==> src/rtl/clock_divider_multi.sv <==
// Multi-channel programmable clock divider: per-channel divided waveform plus end-of-period tick,
// with shadowed div/high settings that only take effect on a period boundary.
module clock_divider_multi #(
   parameter int CHANNELS    = 4,
   parameter int WIDTH       = 16,
   parameter int DEFAULT_DIV = 2
) (
   input  logic                                              clk_i,
   input  logic                                              reset,
   input  logic [CHANNELS-1:0]                               enable_i,
   input  logic                                              load_i,
   input  logic [((CHANNELS > 1) ? $clog2(CHANNELS) : 1)-1:0] load_ch_i,
   input  logic [WIDTH-1:0]                                  load_div_i,
   input  logic [WIDTH-1:0]                                  load_high_i,
   output logic [CHANNELS-1:0]                               clk_o,
   output logic [CHANNELS-1:0]                               tick_o,
   output logic [CHANNELS-1:0]                               pending_o,
   output logic                                              err_o
);

   localparam int CH_W = (CHANNELS > 1) ? $clog2(CHANNELS) : 1;
   localparam logic [WIDTH-1:0] DEF_DIV  = WIDTH'(DEFAULT_DIV);
   localparam logic [WIDTH-1:0] DEF_HIGH = DEF_DIV >> 1;
   localparam logic [CH_W:0]    CH_LIM   = (CH_W + 1)'(CHANNELS);

   logic [WIDTH-1:0]    div_q     [CHANNELS];
   logic [WIDTH-1:0]    high_q    [CHANNELS];
   logic [WIDTH-1:0]    count_q   [CHANNELS];
   logic [WIDTH-1:0]    sh_div_q  [CHANNELS];
   logic [WIDTH-1:0]    sh_high_q [CHANNELS];
   logic [CHANNELS-1:0] pending_q;
   logic [CHANNELS-1:0] clk_q;
   logic [CHANNELS-1:0] tick_q;
   logic                err_q;

   logic                load_ok;
   logic [CHANNELS-1:0] hit;
   logic [CHANNELS-1:0] last;
   logic [CHANNELS-1:0] above;

   // high < div together with high != 0 guarantees div-high never underflows
   always_comb begin
      load_ok = ({1'b0, load_ch_i} < CH_LIM) && (load_div_i >= WIDTH'(2)) &&
                (load_high_i != '0) && (load_high_i < load_div_i);
      hit   = '0;
      last  = '0;
      above = '0;
      for (int c = 0; c < CHANNELS; c++) begin
         hit[c]   = load_i && load_ok && (load_ch_i == CH_W'(c));
         last[c]  = (count_q[c] == (div_q[c] - WIDTH'(1)));
         above[c] = (count_q[c] >= (div_q[c] - high_q[c]));
      end
   end

   always_ff @(posedge clk_i or posedge reset) begin
      if (reset) begin
         for (int c = 0; c < CHANNELS; c++) begin
            div_q[c]     <= DEF_DIV;
            high_q[c]    <= DEF_HIGH;
            count_q[c]   <= '0;
            sh_div_q[c]  <= DEF_DIV;
            sh_high_q[c] <= DEF_HIGH;
         end
         pending_q <= '0;
         clk_q     <= '0;
         tick_q    <= '0;
         err_q     <= 1'b0;
      end else begin
         if (load_i && !load_ok) begin
            err_q <= 1'b1;
         end
         for (int c = 0; c < CHANNELS; c++) begin
            if (enable_i[c]) begin
               clk_q[c]  <= above[c];
               tick_q[c] <= last[c];
               if (last[c]) begin
                  count_q[c] <= '0;
                  if (hit[c]) begin
                     div_q[c]     <= load_div_i;
                     high_q[c]    <= load_high_i;
                     pending_q[c] <= 1'b0;
                  end else if (pending_q[c]) begin
                     div_q[c]     <= sh_div_q[c];
                     high_q[c]    <= sh_high_q[c];
                     pending_q[c] <= 1'b0;
                  end
               end else begin
                  count_q[c] <= count_q[c] + WIDTH'(1);
                  if (hit[c]) begin
                     sh_div_q[c]  <= load_div_i;
                     sh_high_q[c] <= load_high_i;
                     pending_q[c] <= 1'b1;
                  end
               end
            end else begin
               count_q[c] <= '0;
               clk_q[c]   <= 1'b0;
               tick_q[c]  <= 1'b0;
               if (pending_q[c]) begin
                  div_q[c]     <= sh_div_q[c];
                  high_q[c]    <= sh_high_q[c];
                  pending_q[c] <= 1'b0;
               end
               // a load arriving while idle is held and applied on the following edge
               if (hit[c]) begin
                  sh_div_q[c]  <= load_div_i;
                  sh_high_q[c] <= load_high_i;
                  pending_q[c] <= 1'b1;
               end
            end
         end
      end
   end

   assign clk_o     = clk_q;
   assign tick_o    = tick_q;
   assign pending_o = pending_q;
   assign err_o     = err_q;

endmodule

==> config.mk <==
export PLATFORM = ihp-sg13g2
export DESIGN_NAME = clock_divider_multi
export DESIGN_NICKNAME = d
export VERILOG_FILES = /design/src/rtl/clock_divider_multi.sv
export SDC_FILE = /design/constraint.sdc
export NUM_CORES = 1
export LEC_CHECK = 0
export BUFFER_PORTS_ARGS = -buffer_cell sg13g2_buf_2
export CELL_PAD_IN_SITES_DETAIL_PLACEMENT = 1
export CELL_PAD_IN_SITES_GLOBAL_PLACEMENT = 2
export CORE_MARGIN = 22
export CORE_UTILIZATION = 42
export CTS_CLUSTER_SIZE = 6
export DETAILED_ROUTE_END_ITERATION = 10
export GPL_TIMING_DRIVEN = 1
export HOLD_SLACK_MARGIN = 0.15
export PLACE_DENSITY = 0.93
export SYNTH_ARGS = -nofsm -noshare
export SYNTH_HDL_FRONTEND = slang
export SYNTH_SLANG_ARGS = --single-unit
==> constraint.sdc <==
create_clock -name clk_i -period 8.55 [get_ports clk_i]
set_input_delay 0.4275 -clock clk_i [delete_from_list [all_inputs] [get_ports clk_i]]
set_output_delay 0.4275 -clock clk_i [all_outputs]
set_load 0.005 [all_outputs]
==> metrics.yaml <==
status: "complete, no violations"
syn_avg_cell_area_sq_um: 14.2
synth_fp_nets: 2893
drc: 0
postRouteAntennaNets: 0
cts_buffers: 65
wl_um: 93600
total_leakage_power_uw: 3.23
grt_max_degree: 9
num_rows: 81
die_y_um: 354
reg2reg_depth: 18
drtIter0Drc: 1160
cts_num_sinks: 333
power.total_uw: 7430
placed_area_sq_um: 39500
ys_ff_latch: 333
track_usage_pct: 9.47
maxCapViolCount: 0
hold-path-endpoint: "sh_div_q[37]$_DFFE_PP0P_"
hold_viol: 0
fillers: 6580
grt_pass1_vias: 20161
grt_pass1_wl_um: 144000
layout_commonest_cell: "nand3_1"
final_cell_mix: "nand3_1 (451), dfrbpq_1 (333), nand2_1 (303)"
worstPathMaxFanout: 8
hold_start: "sh_div_q[37]$_DFFE_PP0P_"
hpwl_um: 71900
tritoncts: "done"
cts_root_buf: "buf_16"
syn2layout_area_growth_pct: 4.96
finalSetupViolCount: 0
power.density_nw_per_um2: 175
drive_gt1_share_pct: 4.72
antennaDiodeCount: 0
yosysTopAreaCell: "dfrbpq_1"
finClkSkew_ns: 0.00906
relSlewSlack_pct: 81.8
critPathLaunchType: "input pin"
nWellTaps: 0
routedWlPerCell_um: 33.0
synth.top_cell.area_share_pct: 40.3
synth.distinct_cells: 35
initial_core_util_pct: 42.6
seqCellArea_sq_um: 16300
syn_inst: 2852
core_area_sq_um: 94900
wl_metal3_um: 40100
firstDrtPassIters: 4
drv_fanout: 0
syn-cell-area_sq_um: 40500
fin_area_sq_um: 42500
cts_buffer_depth: 3
insertion_delay_ns: 0.29
gp_congestion: 0.506
holdWs_ns: 0.286
ctsHtreeMaxLevel: 3
max_freq_ghz: 0.288
ir_drop_mv: 9.78
finalCriticalPeriod_ns: 3.47
ys_seq_area_share_pct: 40.3
die-area_sq_um: 126000
antenna_found_initial: 0
io_pins: 54
final.period_utilization_pct: 40.6
metal4WireLength_um: 3000
grt_overflow: 0
ys_dominant_reg_cell: "dfrbpq_1"
reg2reg_from: "div_q[49]$_DFFE_PP1P_"
rsz0062_at_grt: "no"
holdBufCountCts: 0
r2r_end: "div_q[60]$_DFFE_PP0P_"
crit_required_ns: 8.71
io_buffers: 53
synth.area.top_cells: "dfrbpq_1 (40%), nand3_1 (10%), nand2_1 (5.4%)"
synth_warnings: 1
wl_metal2_um: 50300
worstSetupPathType: "in2reg"
crit_arrival_ns: 3.64
end_kind: "flop"
cts.reportedPaths.clkPinSlew_ns: 0.02
tightest_slew_ns: 0.455
cts_resized: 0
multi_input_area_sq_um: 20400
fp.dieW_um: 354
hold_path.class: "reg2reg"
cts_setup_buffers: 0
nets: 2882
final_util_pct: 44.8
min_path_cells: 2
routed-via-count: 19983
avgViaCountPerCell: 7.04
r2r_setup_slack_ns: 5.30
slew_viol_final: 0
tns_ns: 0
## synth_stat cells (3+ instances only)
cell,instances
a21o_1,32
and3_1,19
buf_2,78
nor3_1,72
and2_1,31
nand2_1,303
buf_1,246
nand2b_1,59
a221oi_1,36
nor4_2,6
dfrbpq_1,333
nor2b_2,3
buf_4,23
and4_1,6
or4_1,11
inv_1,116
nand4_1,38
o21ai_1,191
nor4_1,29
nor2b_1,70
a22oi_1,22
or3_1,20
mux2_1,97
a21oi_1,100
nand3b_1,14
or2_1,28
xnor2_1,128
buf_8,9
xor2_1,68
nor3_2,3
nor2_1,206
nand3_1,451
## flip-flops by register name, indices dropped and copies added, names as in the netlist
signal and flops:
pending_o 4, div_q 64, count_q 64, sh_high_q 64, tick_o 4, err_o 1
high_q 64, clk_o 4, sh_div_q 64
## report_power, final
part | total, uW | switching [uW] | internal, uW
logic | 2660 | 1540 | 1120
clock network | 1640 | 529 | 1110
registers | 3130 | 353 | 2770
## how the worst max path moves through the flow
| stage | cells after the start | endpoint | start | slack, ns |
|---|---|---|---|---|
| floorplan | 1 | clk_o[0]$_DFF_PP0_ | reset | 2.30 |
| global placement | 20 | div_q[59]$_DFFE_PP0P_ | load_high_i[1] | 5.35 |
| detailed placement | 19 | high_q[45]$_DFFE_PP0P_ | load_high_i[1] | 5.19 |
| CTS | 19 | div_q[45]$_DFFE_PP0P_ | load_high_i[1] | 5.27 |
| global route | 19 | div_q[45]$_DFFE_PP0P_ | load_high_i[1] | 4.94 |
| finish | 19 | div_q[42]$_DFFE_PP0P_ | load_high_i[1] | 5.08 |
## through the flow
step | cells | setup slack (ns)
finish | 2840 | 5.08
global route | 2840 | 4.94
CTS | 2840 | 5.27
detailed placement | 2774 | 5.19
global placement | 2774 | 5.35
floorplan | 2852 | 2.30
## final cells by class
cell class                      count  area share [%]
Clock buffer                       66            6.99
Inverter                          118            1.52
Sequential cell                   333            38.4
Multi-Input combinational cell   2044            48.1
Timing Repair Buffer              279            4.99
## critical path, cell delays in order
cell	delay (ns)
buf_2	0.09
buf_1	0.23
nor2b_1	0.20
o21ai_1	0.12
a221oi_1	0.19
o21ai_1	0.14
o21ai_1	0.15
a21o_1	0.14
a221oi_1	0.08
o21ai_1	0.16
o21ai_1	0.19
and3_1	0.18
and2_1	0.15
o21ai_1	0.37
buf_1	0.22
buf_1	0.20
buf_1	0.22
nand2_1	0.10
nand3_1	0.07
## cell families after synthesis
group | synth area share (%)
xor+xnor | 7.03
simple gates | 29.7
flops | 40.3
mux | 4.35
buf+inv | 9.22
compound gates | 9.41
## per-layer routing
layer | up-vias | track usage (%) | share of wire (%)
Metal2 | 9614 | 24.4 | 54
Metal5 | - | 0.0782 | 0.25
Metal1 | 9842 | - | -
Metal4 | 15 | 0.110 | 3.2
Metal3 | 512 | 14.3 | 43
Power figures use the tool's default switching activity.
